This run uses the IHP SG13G2 PDK with a modified .lib file. The gates' delay, capacitance and power values were changed, so the results differ from those of the original IHP SG13G2. The other PDK files (.lef, .gds, wire RC) are unchanged.

===== config.mk =====
export PLATFORM = ihp-sg13g2
export DESIGN_NAME = sync_fifo_ctrl
export DESIGN_NICKNAME = d
export VERILOG_FILES = /design/src/rtl/sync_fifo_ctrl.sv
export SDC_FILE = /design/constraint.sdc
export NUM_CORES = 1
export LEC_CHECK = 0
export ABC_AREA = 1
export BUFFER_PORTS_ARGS = -buffer_cell sg13g2_buf_1
export CELL_PAD_IN_SITES_DETAIL_PLACEMENT = 1
export CELL_PAD_IN_SITES_GLOBAL_PLACEMENT = 2
export CORE_MARGIN = 20
export CORE_UTILIZATION = 35
export DETAILED_ROUTE_END_ITERATION = 7
export GPL_TIMING_DRIVEN = 0
export LIB_FILES = /design/modified/sg13g2_stdcell_typ_1p20V_25C.lib
export PLACE_DENSITY = 0.8
export SYNTH_ARGS = -nofsm -noshare
export SYNTH_HDL_FRONTEND = slang
export SYNTH_SLANG_ARGS = --single-unit

===== constraint.sdc =====
create_clock -name clk_sys_i -period 1 [get_ports clk_sys_i]
set_clock_uncertainty 0.05 [all_clocks]
set_input_delay 0 -clock clk_sys_i [delete_from_list [all_inputs] [get_ports clk_sys_i]]
set_output_delay 0 -clock clk_sys_i [all_outputs]
set_load 0.02 [all_outputs]

===== src/rtl/sync_fifo_ctrl.sv =====
// Single-clock circular FIFO controller with level/threshold flags, sticky
// overflow/underflow errors, synchronous flush and selectable show-ahead read.
module sync_fifo_ctrl #(
   parameter int unsigned WIDTH     = 32,
   parameter int unsigned DEPTH     = 16,
   parameter int unsigned FWFT      = 0,
   parameter int unsigned AF_THRESH = DEPTH - 2,
   parameter int unsigned AE_THRESH = 2
) (
   input  logic                       clk_sys_i,
   input  logic                       rst_sys_i,
   input  logic                       flush_i,
   input  logic                       write_enable_i,
   input  logic [WIDTH-1:0]           data_in,
   input  logic                       read_enable_i,
   output logic [WIDTH-1:0]           data_out,
   output logic                       rx_ack_o,
   output logic                       empty_o,
   output logic                       full_o,
   output logic                       almost_full_o,
   output logic                       almost_empty_o,
   output logic [$clog2(DEPTH):0]     level_o,
   output logic                       overflow_o,
   output logic                       underflow_o,
   input  logic                       err_clr_i
);

   localparam int unsigned PW = $clog2(DEPTH);
   localparam int unsigned LW = PW + 1;
   localparam logic [LW-1:0] DEPTH_LVL = LW'(DEPTH);
   localparam logic [LW-1:0] AF_LVL    = LW'(AF_THRESH);
   localparam logic [LW-1:0] AE_LVL    = LW'(AE_THRESH);

   logic [WIDTH-1:0] r_mem [DEPTH];
   logic [PW-1:0]    r_wr_ptr;
   logic [PW-1:0]    r_rd_ptr;
   logic [LW-1:0]    r_level;
   logic             r_overflow;
   logic             r_underflow;

   logic             w_active;
   logic             w_pop_ok;
   logic             w_push_ok;
   logic             w_ovf_set;
   logic             w_unf_set;

   // Flags decode straight from the level register
   assign empty_o        = (r_level == '0);
   assign full_o         = (r_level == DEPTH_LVL);
   assign almost_full_o  = (r_level >= AF_LVL);
   assign almost_empty_o = (r_level <= AE_LVL);
   assign level_o        = r_level;
   assign overflow_o     = r_overflow;
   assign underflow_o    = r_underflow;

   // Reset and flush cycles neither move data nor raise errors
   assign w_active  = !rst_sys_i && !flush_i;
   assign w_pop_ok  = w_active && read_enable_i && !empty_o;
   assign w_push_ok = w_active && write_enable_i && (!full_o || w_pop_ok);
   assign w_ovf_set = w_active && write_enable_i && !w_push_ok;
   assign w_unf_set = w_active && read_enable_i && empty_o;

   always_ff @(posedge clk_sys_i) begin
      if (rst_sys_i || flush_i) begin
         r_wr_ptr <= '0;
         r_rd_ptr <= '0;
         r_level  <= '0;
      end else begin
         if (w_push_ok) r_wr_ptr <= r_wr_ptr + PW'(1);
         if (w_pop_ok)  r_rd_ptr <= r_rd_ptr + PW'(1);
         case ({w_push_ok, w_pop_ok})
            2'b10:   r_level <= r_level + LW'(1);
            2'b01:   r_level <= r_level - LW'(1);
            default: r_level <= r_level;
         endcase
      end
   end

   // Sticky errors: a new event wins over a clear in the same cycle
   always_ff @(posedge clk_sys_i) begin
      if (rst_sys_i) begin
         r_overflow  <= 1'b0;
         r_underflow <= 1'b0;
      end else begin
         if (w_ovf_set)      r_overflow <= 1'b1;
         else if (err_clr_i) r_overflow <= 1'b0;
         if (w_unf_set)      r_underflow <= 1'b1;
         else if (err_clr_i) r_underflow <= 1'b0;
      end
   end

   always_ff @(posedge clk_sys_i) begin
      if (w_push_ok) r_mem[r_wr_ptr] <= data_in;
   end

   generate
      if (FWFT == 0) begin : g_reg_read
         logic [WIDTH-1:0] r_data_out;
         logic             r_rx_ack;

         always_ff @(posedge clk_sys_i) begin
            if (rst_sys_i) begin
               r_data_out <= '0;
               r_rx_ack   <= 1'b0;
            end else begin
               r_rx_ack <= w_pop_ok;
               if (w_pop_ok) r_data_out <= r_mem[r_rd_ptr];
            end
         end

         assign data_out = r_data_out;
         assign rx_ack_o = r_rx_ack;
      end else begin : g_show_ahead
         assign data_out = r_mem[r_rd_ptr];
         assign rx_ack_o = w_pop_ok;
      end
   endgenerate

endmodule


===== ihp-sg13g2_excerpts/config.mk =====
# From ihp-sg13g2/config.mk (excerpt)
# A value set with ?= is a default, which the design's own settings replace.
export DONT_USE_CELLS += \
sg13g2_lgcp_1 \
sg13g2_sighold \
sg13g2_slgcp_1 \
sg13g2_dfrbp_2
export IO_PLACER_V ?= Metal2
export IO_PLACER_H ?= Metal3
export CORE_MARGIN ?= 17.5
export PLACE_DENSITY ?= 0.65
export MIN_ROUTING_LAYER    ?= Metal2
export MAX_ROUTING_LAYER    ?= Metal5

===== ihp-sg13g2_excerpts/tech.lef =====
# From ihp-sg13g2/lef/sg13g2_tech.lef (excerpt)
LAYER Metal1
  TYPE ROUTING ;
  DIRECTION HORIZONTAL ;
  PITCH 0.42 ;
  WIDTH 0.16 ;
END Metal1
LAYER Metal2
  TYPE ROUTING ;
  DIRECTION VERTICAL ;
  PITCH 0.48 ;
  WIDTH 0.20 ;
END Metal2
LAYER Metal3
  TYPE ROUTING ;
  DIRECTION HORIZONTAL ;
  PITCH 0.42 ;
  WIDTH 0.20 ;
END Metal3
LAYER Metal4
  TYPE ROUTING ;
  DIRECTION VERTICAL ;
  PITCH 0.48 ;
  WIDTH 0.20 ;
END Metal4
LAYER Metal5
  TYPE ROUTING ;
  DIRECTION HORIZONTAL ;
  PITCH 0.42 ;
  WIDTH 0.20 ;
END Metal5
# From ihp-sg13g2/lef/sg13g2_stdcell.lef (excerpt)
SITE CoreSite
  CLASS CORE ;
  SIZE 0.48 BY 3.78 ;
END CoreSite

===== ihp-sg13g2_excerpts/setRC.tcl =====
# From ihp-sg13g2/setRC.tcl (excerpt)
# Resistance in kohm and capacitance in pF, per um of wire. Final timing uses extracted values instead.
set_layer_rc -layer Metal2 -resistance 2.53519E-03 -capacitance 1.69121E-04
set_layer_rc -layer Metal3 -resistance 1.54329E-03 -capacitance 1.82832E-04
set_layer_rc -layer Metal4 -resistance 6.31424E-04 -capacitance 1.66454E-04
set_layer_rc -layer Metal5 -resistance 6.84051E-04 -capacitance 8.57431E-05
set_wire_rc -signal -resistance 2.07259E-03 -capacitance 1.73072E-04
set_wire_rc -clock -resistance 2.48603E-03 -capacitance 1.44812E-04

===== ihp-sg13g2_excerpts/modified/cells.lib =====
/* Modified .lib (not the original IHP SG13G2 values) */
/* An excerpt, not the whole library; the values are the modified ones that the flow read. It holds,
   for a selection of cell families, the type with the most instances after synthesis of the first
   run. It also covers part of the worst setup path after synthesis of the first run. Delay tables
   are given for some arcs of that path, cut to the rows and columns near its slews and loads.
   Further tables are examples, with their first few index points only. Everything else is left out.
   */
/* /design/modified/sg13g2_stdcell_typ_1p20V_25C.lib (modified) */
library (sg13g2_stdcell_typ_1p20V_25C) {
  delay_model : table_lookup;
  capacitive_load_unit (1,pf);
  leakage_power_unit : "1pW";
  time_unit : "1ns";
  voltage_unit : "1V";
  nom_voltage : 1.2;
  power_lut_template (POWER_7x7ds1) {
    variable_1 : input_transition_time;
    variable_2 : total_output_net_capacitance;
  }
  lu_table_template (TIMING_DELAY_7x7ds1) {
    variable_1 : input_net_transition;
    variable_2 : total_output_net_capacitance;
  }
  power_lut_template (passive_POWER_7x1ds1) {
    variable_1 : input_transition_time;
  }
  cell (sg13g2_a21oi_1) {
    area : 9.072;
    cell_leakage_power : 58.3833;
    pin (Y) {
      direction : "output";
      function : "!((A1*A2)+B1)";
      max_capacitance : 0.3;
      timing () {
        related_pin : "A1";
        timing_sense : negative_unate;
        timing_type : combinational;
        cell_rise (TIMING_DELAY_7x7ds1) {
          index_1 ("0.0186, 0.0966, 0.174");
          index_2 ("0.001, 0.0234");
          values ( \
            "0.0398737, 0.151898", \
            "0.0617506, 0.179488", \
            "0.0737261, 0.202684" \
          );
        }
      }
    }
    pin (A1) {
      direction : "input";
      capacitance : 0.00310434;
    }
    pin (A2) {
      direction : "input";
      capacitance : 0.00314097;
    }
    pin (B1) {
      direction : "input";
      capacitance : 0.00296464;
    }
  }
  cell (sg13g2_buf_1) {
    area : 7.2576;
    cell_leakage_power : 58.468;
    pin (X) {
      direction : "output";
      function : "A";
      max_capacitance : 0.3;
      timing () {
        related_pin : "A";
        timing_sense : positive_unate;
        timing_type : combinational;
        cell_rise (TIMING_DELAY_7x7ds1) {
          index_1 ("0.0186, 0.0966, 0.174");
          index_2 ("0.001, 0.0234, 0.039");
          values ( \
            "0.0352876, 0.0818736, 0.112813", \
            "0.0589118, 0.105952, 0.136941", \
            "0.0736895, 0.121253, 0.152184" \
          );
        }
      }
    }
    pin (A) {
      direction : "input";
      capacitance : 0.00264817;
    }
  }
  cell (sg13g2_dfrbpq_1) {
    area : 48.9888;
    cell_leakage_power : 245.048;
    pin (Q) {
      direction : "output";
      function : "IQ";
      max_capacitance : 0.3;
      timing () {
        related_pin : "CLK";
        timing_sense : non_unate;
        timing_type : rising_edge;
        cell_rise (TIMING_DELAY_7x7ds1) {
          index_1 ("0.0186, 0.0966, 0.174");
          index_2 ("0.001, 0.0234");
          values ( \
            "0.115671, 0.163951", \
            "0.143473, 0.192179", \
            "0.162468, 0.211085" \
          );
        }
      }
    }
    pin (CLK) {
      direction : "input";
      capacitance : 0.0034621;
      internal_power () {
        rise_power (passive_POWER_7x1ds1) {
          index_1 ("0.0186, 0.0966, 0.174");
          values ( \
            "0.0170121, 0.0164172, 0.0164578" \
          );
        }
      }
    }
    pin (D) {
      direction : "input";
      capacitance : 0.00177452;
    }
    pin (RESET_B) {
      direction : "input";
      capacitance : 0.00635832;
    }
    ff (IQ,IQN) {
      clear : "RESET_B'";
      clocked_on : "CLK";
      next_state : "D";
    }
  }
  cell (sg13g2_inv_1) {
    area : 5.4432;
    cell_leakage_power : 26.4613;
    pin (Y) {
      direction : "output";
      function : "!(A)";
      max_capacitance : 0.3;
      timing () {
        related_pin : "A";
        timing_sense : negative_unate;
        timing_type : combinational;
        cell_rise (TIMING_DELAY_7x7ds1) {
          index_1 ("0.0186, 0.0966");
          index_2 ("0.001, 0.0234");
          values ( \
            "0.0150122, 0.0619747", \
            "0.0290784, 0.0929867" \
          );
        }
      }
    }
    pin (A) {
      direction : "input";
      capacitance : 0.00332624;
    }
  }
  cell (sg13g2_nand2_1) {
    area : 7.2576;
    cell_leakage_power : 53.6221;
    pin (Y) {
      direction : "output";
      function : "!(A*B)";
      max_capacitance : 0.3;
      internal_power () {
        related_pin : "B";
        rise_power (POWER_7x7ds1) {
          index_1 ("0.0186, 0.0966, 0.174");
          index_2 ("0.001, 0.0234, 0.039");
          values ( \
            "0.00249359, 0.0026822, 0.00265065", \
            "0.00229858, 0.00250818, 0.00251482", \
            "0.0024473, 0.00242935, 0.00247679" \
          );
        }
      }
    }
    pin (A) {
      direction : "input";
      capacitance : 0.00297251;
    }
    pin (B) {
      direction : "input";
      capacitance : 0.00306746;
    }
  }
  cell (sg13g2_nand4_1) {
    area : 10.8864;
    pin (Y) {
      direction : "output";
      function : "!(A*B*C*D)";
      max_capacitance : 0.3;
      timing () {
        related_pin : "A";
        timing_sense : negative_unate;
        timing_type : combinational;
        cell_rise (TIMING_DELAY_7x7ds1) {
          index_1 ("0.0186, 0.0966");
          index_2 ("0.001, 0.0234");
          values ( \
            "0.0177154, 0.0589891", \
            "0.0341414, 0.0870987" \
          );
        }
      }
    }
    pin (A) {
      direction : "input";
      capacitance : 0.00295716;
    }
    pin (B) {
      direction : "input";
      capacitance : 0.00310065;
    }
    pin (C) {
      direction : "input";
      capacitance : 0.00311994;
    }
    pin (D) {
      direction : "input";
      capacitance : 0.00308932;
    }
  }
  cell (sg13g2_nor2_2) {
    area : 10.8864;
    pin (Y) {
      direction : "output";
      function : "!(A+B)";
      max_capacitance : 0.3;
      timing () {
        related_pin : "B";
        timing_sense : negative_unate;
        timing_type : combinational;
        cell_fall (TIMING_DELAY_7x7ds1) {
          index_1 ("0.0186, 0.0966, 0.174");
          index_2 ("0.001, 0.0234, 0.039");
          values ( \
            "0.0136324, 0.0328512, 0.0448879", \
            "0.026657, 0.0600644, 0.0755136", \
            "0.0335214, 0.0778762, 0.0976378" \
          );
        }
      }
    }
    pin (A) {
      direction : "input";
      capacitance : 0.00539709;
    }
    pin (B) {
      direction : "input";
      capacitance : 0.00521202;
    }
  }
  cell (sg13g2_nor2b_1) {
    area : 9.072;
    cell_leakage_power : 66.4316;
    pin (Y) {
      direction : "output";
      function : "!(A+!B_N)";
      max_capacitance : 0.3;
    }
    pin (A) {
      direction : "input";
      capacitance : 0.00271884;
    }
    pin (B_N) {
      direction : "input";
      capacitance : 0.00210731;
    }
  }
  cell (sg13g2_nor3_2) {
    area : 16.3296;
    pin (Y) {
      direction : "output";
      function : "!(A+B+C)";
      max_capacitance : 0.6;
      timing () {
        related_pin : "C";
        timing_sense : negative_unate;
        timing_type : combinational;
        cell_rise (TIMING_DELAY_7x7ds1) {
          index_1 ("0.0186, 0.0966, 0.174");
          index_2 ("0.001, 0.0468");
          values ( \
            "0.0319456, 0.174933", \
            "0.0479739, 0.195159", \
            "0.0578159, 0.216279" \
          );
        }
      }
    }
    pin (A) {
      direction : "input";
      capacitance : 0.00535651;
    }
    pin (B) {
      direction : "input";
      capacitance : 0.00534917;
    }
    pin (C) {
      direction : "input";
      capacitance : 0.00518182;
    }
  }
  cell (sg13g2_o21ai_1) {
    area : 9.072;
    cell_leakage_power : 62.0536;
    pin (Y) {
      direction : "output";
      function : "!((A1+A2)*B1)";
      max_capacitance : 0.3;
      timing () {
        related_pin : "A2";
        timing_sense : negative_unate;
        timing_type : combinational;
        cell_rise (TIMING_DELAY_7x7ds1) {
          index_1 ("0.0186, 0.0966, 0.174");
          index_2 ("0.001, 0.0234, 0.039");
          values ( \
            "0.043278, 0.160109, 0.239565", \
            "0.0650441, 0.186474, 0.26619", \
            "0.0803211, 0.212228, 0.292268" \
          );
        }
      }
      internal_power () {
        related_pin : "B1";
        rise_power (POWER_7x7ds1) {
          index_1 ("0.0186, 0.0966");
          index_2 ("0.001, 0.0234, 0.039");
          values ( \
            "0.00210589, 0.0027445, 0.00273502", \
            "0.00191518, 0.002451, 0.00249946" \
          );
        }
      }
    }
    pin (A1) {
      direction : "input";
      capacitance : 0.00323669;
    }
    pin (A2) {
      direction : "input";
      capacitance : 0.00320698;
    }
    pin (B1) {
      direction : "input";
      capacitance : 0.00308124;
    }
  }
  cell (sg13g2_tiehi) {
    area : 7.2576;
    cell_leakage_power : 29.033;
    pin (L_HI) {
      direction : "output";
      function : "1";
    }
  }
  cell (sg13g2_xnor2_1) {
    area : 14.5152;
    cell_leakage_power : 116.86;
    pin (Y) {
      direction : "output";
      function : "!(A^B)";
      max_capacitance : 0.3;
      timing () {
        related_pin : "A";
        timing_sense : non_unate;
        timing_type : combinational;
        cell_rise (TIMING_DELAY_7x7ds1) {
          index_1 ("0.0186, 0.0966");
          index_2 ("0.001, 0.0234");
          values ( \
            "0.0310058, 0.106257", \
            "0.0467045, 0.124592" \
          );
        }
      }
    }
    pin (A) {
      direction : "input";
      capacitance : 0.00702724;
    }
    pin (B) {
      direction : "input";
      capacitance : 0.00636039;
    }
  }
}

The following results are with the modified .lib, not the original.
# --- Cells and area after synthesis of the first run, for the excerpt's cell types ---
synth_cells_by_type:
  columns: ["cell", "n", "area_um2"]
  rows:
  - ["nand2_1", 846, 6139.9]
  - ["dfrbpq_1", 560, 27433.7]
  - ["o21ai_1", 515, 4672.1]
  - ["inv_1", 132, 718.5]
  - ["buf_1", 109, 791.1]
  - ["nor2b_1", 98, 889.1]
  - ["nand4_1", 78, 849.1]
  - ["a21oi_1", 41, 372.0]
  - ["nor3_2", 5, 81.6]
  - ["xnor2_1", 3, 43.5]
  - ["nor2_2", 2, 21.8]
  - ["tiehi", 1, 7.3]
  - ["types not in the excerpt (15)", 709, 8260.9]
  - ["all cells", 3099, 50280.6]

# --- Cell delays on the worst setup path before layout of the first run ---
# Ideal clock, no wire load.
synth_launch:
  path_kind: "flip-flop to flip-flop"
  launch_clk_at_ns: 0.0000
synth_path_arcs:
  columns: ["cell", "pins", "edges", "in_slew_ns", "fanout", "load_pF", "cell_delay_ns", "t_out_ns"]
  rows:
  - ["dfrbpq_1", "CLK -> Q", "rise -> rise", 0.0000, 2, 0.0227, 0.1557, 0.1557]
  - ["buf_1", "A -> X", "rise -> rise", 0.0743, 5, 0.0175, 0.0868, 0.2424]
  - ["nor2_2", "B -> Y", "rise -> fall", 0.0576, 6, 0.0176, 0.0396, 0.2821]
  - ["nand4_1", "A -> Y", "fall -> rise", 0.0386, 1, 0.0058, 0.0315, 0.3136]
  - ["nand2_2", "A -> Y", "rise -> fall", 0.0320, 4, 0.0249, 0.0558, 0.3694]
  - ["buf_8", "A -> X", "fall -> fall", 0.0557, 10, 0.0404, 0.0672, 0.4366]
  - ["nor3_2", "C -> Y", "fall -> rise", 0.0225, 4, 0.0234, 0.1028, 0.5394]
  - ["nand2_2", "A -> Y", "rise -> fall", 0.1247, 1, 0.0098, 0.0508, 0.5902]
  - ["buf_8", "A -> X", "fall -> fall", 0.0384, 10, 0.1294, 0.0837, 0.6739]
  - ["buf_16", "A -> X", "fall -> fall", 0.0450, 10, 0.0303, 0.0575, 0.7313]
  - ["o21ai_1", "A2 -> Y", "fall -> rise", 0.0160, 1, 0.0018, 0.0465, 0.7778]
synth_capture:
  arrival_ns: 0.7778
  required_ns: 0.8587
  path_slack_ns: 0.0809

The following results are with the modified .lib, not the original.
==> results.yml, run 1 <==
outcome:
  status: "finished with violations"
  violations: "fanout limit, setup timing"
clock_tree:
  htree_levels: 4
  cts_inserted_buffers: 87
  cts_root_buf: "buf_16"
  cts.sinks: 560
  worstSkewPairLatency_ns: 0.26
  cts_max_path_buffers: 3
  clk_pin_slew_ns: 0.02
  cts_tree: "built"
synth:
  ys_top_cells_by_count: "nand2_1, dfrbpq_1, o21ai_1, nand3_1, nand2b_1"
  synth.area.top_cells: "dfrbpq_1, nand2_1, o21ai_1"
  netlist_instances: 3099
  synth_ff_type: "dfrbpq_1"
  synth_top_area_share_pct: 54.6
  yosysMostFrequentCell: "nand2_1"
  yosys_register_bits: 560
  synth_seq_area_share_pct: 54.6
  yosysWarnings: 1
  syn_area_per_cell_sq_um: 16.2
  synth_area_leader_cell: "dfrbpq_1"
  synth.cell_area_sq_um: 50300
  synth_cell_types: 27
layout:
  regArea_sq_um: 27500
  final_util_pct: 52.7
  insertedDiodeCount: 0
  multi_input_area_sq_um: 18800
  n_fill_cell: 9010
  area_delta_synth_final_pct: 48.4
  fin_cells: 4327
  final_area_sq_um: 74600
  drive_gt1_share_pct: 20.5
  nets: 4357
timing:
  rsz0062_at_grt: "yes"
  drv_slew: 0
  drv_fanout: 1
  min_period_ns: 1.16
  setup_viol: 427
  fmax_ghz: 0.859
  finalCritPeriodShare_pct: 116
  hold_violations: 0
  setup_slack_ns: -0.164
  worst_pin_slew_ns: 0.378
  slew_headroom_pct: 84.9
hold_path:
  hold_depth: 6
  worst_hold_path_type: "in2reg"
  hold_path.startpoint: "rst_sys_i"
  whs_endpoint: "level_o[1]"
critical_path:
  slowest_stage: "nand4_1"
  reg2reg_slack_ns: -0.16
  crit_fanout: 8
  startpoint_type: "flop"
  cp_data_required_time_ns: 1.11
  path_delay_family: "simple AND/OR/NAND/NOR gates"
  rr_worst_depth: 9
  crit_buf_inv: 4
  worstSetupStartpoint: "r_rd_ptr[2]"
  path_cells: "buf_4, buf_8, buf_4, buf_4, nand4_1, nand2_1, nand2_2, nor2b_2, nor2b_1"
  r2r_start: "r_rd_ptr[2]"
  worstReg2RegEnd: "data_out[22]"
  worstSetupPathType: "reg2reg"
  cpMostUsedCell: "buf_4"
  endpoint_kind: "flop"
  slowest_delay_ns: 0.21
  worstPathArrival_ns: 1.28
power_and_ir_drop:
  power.density_nw_per_um2: 1010
  vdd_drop_max_v: 0.0266
  seqPwrFrac_pct: 63.6
  switching_share_pct: 13.4
  leakagePower_nw: 2270
  switchingPower_mw: 10.1
  clkPwrFrac_pct: 33.1
  p_int_mw: 65.2
  p_comb_share_pct: 3.2
floorplan:
  coreArea_sq_um: 142000
  die_w_um: 419
  num_rows: 99
  start_util_pct: 35.5
  die_height_um: 419
  io_pins: 82
  num_tap_cells: 0
  die-area_sq_um: 176000
place:
  place_hpwl_um: 141000
  gp_congestion: 0.474
  placed_area_sq_um: 56700
  dp_cells: 3984
  portBuffers: 80
grt:
  grt_use_total_pct: 13.6
  grt_pass1_vias: 25700
  grt_overflow_total: 0
  grt_pass1_wl_um: 252000
  antenna_found_initial: 0
  grt_max_degree: 17
route:
  routed_wirelength_um: 195000
  vias: 27000
  firstDrtPassIters: 4
  wl_metal3_um: 84100
  route.antenna.remaining_nets: 0
  drt_iter0_drc: 2291
  routed-wl-metal4_um: 14600
  viasPerCell: 6.24
  metal2_length_um: 95700
  routedWlPerCell_um: 45.1
  drc_errors: 0
run:
  cap_violations: 0
-- cell type report --
| type | instances | area share [%] |
|---|---|---|
| flip-flops and latches | 560 | 36.8 |
| multi-input cells | 2144 | 25.2 |
| repair buffers | 604 | 17.7 |
| plain buffers | 227 | 7.86 |
| clock buffers | 97 | 5.89 |
| tie cells | 560 | 5.45 |
| inverters | 135 | 1.06 |
-- worst max-delay path by stage --
stage / to / slack (ns) / cells after the start
after global placement: data_out[22] / -0.70 / 8
final: data_out[22] / -0.16 / 9
after floorplan: r_mem[10][10] / 0.08 / 10
after CTS: data_out[14] / -0.20 / 13
after detailed placement: r_mem[0][28] / -0.94 / 16
after global routing: data_out[14] / -0.21 / 11
-- cell families after synthesis --
| family | Yosys count | share of synthesized area [%] |
|---|---|---|
| DFF | 560 | 54.6 |
| buffers and inverters | 394 | 9.68 |
| AOI/OAI and AO/OA | 557 | 10.1 |
| other | 1 | 0.0144 |
| xor gates and xnor gates | 3 | 0.0866 |
| and+or+nand+nor | 1584 | 25.6 |
-- placed cells by master, fill, tap and decap left out, drive strengths merged --
cell and n:
nor4 1, nand3 238, nand2b 193, nand4 78, dlygate4sd3 37, xnor2 3, a22oi 1, dfrbpq 560
nor3 19, o21ai 515, buf 891, a21oi 41, nor2b 99, tiehi 560, nand3b 2, nor2 98
inv 135, nand2 856
-- flip-flops by register name (all words and copies together) (netlist names) --
| name | count |
|---|---|
| r_rd_ptr | 4 |
| overflow_o | 1 |
| data_out | 32 |
| level_o | 5 |
| r_wr_ptr | 4 |
| r_mem | 512 |
| underflow_o | 1 |
| rx_ack_o | 1 |
-- per-stage QoR --
step	hold WS (ns)	worst slack [ns]	power [mW]	setup TNS [ns]
2_1_floorplan	0.0598	0.0809	49.5	0
3_3_place_gp	0.0817	-0.696	50.0	-33.59
3_5_place_dp	0.0823	-0.941	50.1	-310.34
4_1_cts	0.0225	-0.199	75.0	-9.64
5_1_grt	0.0258	-0.214	76.2	-49.17
6_report	0.0679	-0.164	75.3	-16.73
-- tightest hold or removal path: stages --
cell	delay, ns
buf_16	0.04
nor2_2	0.02
buf_8	0.05
buf_1	0.17
nand2_1	0.05
inv_1	0.02
-- what timing repair did --
item | 4_1_cts | 5_1_grt
hold buffers | 37 | 0
setup buffers | 144 | 124
pin swaps | 79 | 88
gates resized for setup | 958 | 522
cloned | 0 | 0
endpoints found under the hold margin | 197 | 0
setup endpoints to repair | 554 | 527
-- power by group through the flow --
stage	Combinational [mW]	Sequential (mW)	Clock, mW
2_1_floorplan	1.31	48.1	0
3_3_place_gp	1.82	48.2	0
3_5_place_dp	1.93	48.2	0
4_1_cts	2.29	47.9	24.8
5_1_grt	2.63	48.0	25.6
6_report	2.43	47.9	25.0
-- routing by layer --
| metal | global-route usage [%] | vias up | part of all wire (%) |
|---|---|---|---|
| Metal1 | - | 12500 | - |
| Metal2 | 32.7 | 13300 | 49 |
| Metal3 | 21.7 | 1188 | 43 |
| Metal4 | 0.983 | 47 | 7.5 |
| Metal5 | 0.0670 | - | 0.37 |
No activity file was read; power rests on OpenSTA's default activity.
==> run 2, diff against run 1 <==
REMOVE_ABC_BUFFERS = 1   (was not set)
The following results are with the modified .lib, not the original.
==> run 2 against run 1 <==
Compared with the run above:
- the flow still finishes with violations (fanout limit, setup timing)
- worst setup slack better by 0.12 ns
- flip-flop and latch count stayed put
- die area unchanged
- clock power fell by 2%
==> results.yml, run 2 (same netlist as run 1, synthesis figures left out) <==
layout:
  final_cell_mix: "nand2_1, tiehi, dfrbpq_1"
  layout_commonest_cell: "nand2_1"
  area_delta_synth_final_pct: 32.0
  drive_gt1_share_pct: 14.6
  top_register: "r_mem"
  insertedDiodeCount: 0
  nets: 4176
  final_area_sq_um: 66400
  largest_reg_flops: 512
critical_path:
  crit_buf_inv: 10
  slowest_delay_ns: 0.15
  worstPathArrival_ns: 1.16
  path_cells: "buf_8, buf_16, buf_16, nand2_2, buf_8, buf_16, inv_16, buf_16, buf_16, buf_16, buf_16, nand2_1, nand4_1, nand3_1, nor2b_2, nor2b_1"
  cp_data_required_time_ns: 1.11
  crit_fanout: 8
  slowest_stage: "dfrbpq_2"
  crit_cells: 16
  endpoint_kind: "flop"
  worstSetupPathType: "reg2reg"
  cpMostUsedCell: "buf_16"
  startpoint_type: "flop"
  rr_worst_depth: 16
  path_delay_family: "buffers and inverters"
place:
  place_hpwl_um: 99300
  placed_area_sq_um: 53700
  portBuffers: 81
  gp_congestion: 0.472
  dp_slack_ns: -1.72
hold_path:
  worst_hold_path_type: "in2reg"
  hold_depth: 4
floorplan:
  io_pins: 82
  die_w_um: 419
  num_tap_cells: 0
  die_height_um: 419
  coreArea_sq_um: 142000
  die-area_sq_um: 176000
  num_rows: 99
  start_util_pct: 35.5
timing:
  timing.hold.ws_ns: 0.119
  rsz0062_at_grt: "yes"
  setup_viol: 19
  finalCritPeriodShare_pct: 105
  worst_pin_slew_ns: 0.335
  slew_headroom_pct: 86.6
  setup_slack_ns: -0.0483
  min_period_ns: 1.05
  setup_tns_ns: -0.421
  drv_fanout: 1
  drv_slew: 0
  hold_violations: 0
  fmax_ghz: 0.954
run:
  cap_violations: 0
grt:
  grt_max_degree: 17
  grt_use_total_pct: 10.1
  antenna_found_initial: 0
  grt_pass1_wl_um: 199000
  grt_overflow_total: 0
  grt_pass1_vias: 24600
route:
  vias: 24000
  firstDrtPassIters: 4
  drc_errors: 0
  routed_wirelength_um: 141000
  drt_iter0_drc: 1141
  route.antenna.remaining_nets: 0
  routedWlPerCell_um: 34.0
  wl_metal3_um: 62600
  viasPerCell: 5.78
  metal2_length_um: 73800
  routed-wl-metal4_um: 4570
clock_tree:
  cts_root_buf: "buf_16"
  cts.sinks: 560
  cts_max_path_buffers: 3
  htree_levels: 4
  clk_pin_slew_ns: 0.02
  cts_tree: "built"
  cts_inserted_buffers: 87
  worstSkewPairLatency_ns: 0.25
power_and_ir_drop:
  switchingPower_mw: 9.49
  leakagePower_nw: 2430
  p_comb_share_pct: 2.8
  p_int_mw: 65.1
  power.density_nw_per_um2: 1120
  vdd_drop_max_v: 0.0466
  seqPwrFrac_pct: 64.2
  clkPwrFrac_pct: 33.0
  total_power_mw: 74.6
  switching_share_pct: 12.7
outcome:
  violations: "fanout limit, setup timing"
  status: "finished with violations"
[run 2: cell types whose count changed in the layout (fill, tap and decap cells not counted), moves of 25 or more]
cell     before  now
buf_16      349  193
nand2_1     672  775
nand2_2     184   81
buf_8       160  100
buf_1       265  240
[run 2: final cells by class]
type / count / area [sq um]
fill: 9473 / 75400
sequential: 560 / 27500
multi-input combinational: 2144 / 18400
timing repair buffer: 650 / 11200
clock buffer: 97 / 4400
tie: 560 / 4060
inverter: 135 / 847
[run 2: what timing repair did]
| item | CTS | global route |
|---|---|---|
| hold endpoints to repair | 389 | 0 |
| gates resized for setup | 738 | 239 |
| setup endpoints to repair | 560 | 423 |
| setup buffers | 88 | 57 |
| pin swaps | 75 | 46 |
| hold buffers | 49 | 0 |
[run 2: final timing paths]
kind | startpoint | endpoint | slack (ns)
worst max-delay path | r_rd_ptr[0] | data_out[23] | -0.05
worst min-delay path | data_in[9] | r_mem[4][9] | 0.12
worst max register to register | r_rd_ptr[0] | data_out[23] | -0.05
worst min register to register | r_mem[4][4] | r_mem[4][4] | 0.15
[run 2: tightest hold or removal path, stage by stage]
cell	delay (ns)
dlygate4sd3_1	0.25
buf_1	0.05
inv_1	0.04
o21ai_1	0.04
[run 2: layer usage]
metal	track usage, %	part of all wire (%)	up-vias
Metal5	0	0.044	-
Metal4	0.0402	3.2	8
Metal3	16.6	44	519
Metal2	24.4	52	11300
Metal1	-	-	12100
[run 2: metrics by stage]
| step | cells | util [%] |
|---|---|---|
| final | 4146 | 46.8 |
| after floorplan | 3399 | - |
| after CTS | 4095 | 45.0 |
| after global placement | 3480 | 35.9 |
| after detailed placement | 3874 | 37.9 |
| after global routing | 4146 | 46.8 |
[run 2: power groups by stage]
| stage | sequential, mW | combinational, mW | clock, mW |
|---|---|---|---|
| 6_report | 47.9 | 2.06 | 24.6 |
| 2_1_floorplan | 48.1 | 1.18 | 0 |
| 4_1_cts | 47.9 | 1.94 | 24.7 |
| 3_3_place_gp | 48.2 | 1.51 | 0 |
| 3_5_place_dp | 48.2 | 1.65 | 0 |
| 5_1_grt | 47.9 | 2.27 | 25.6 |
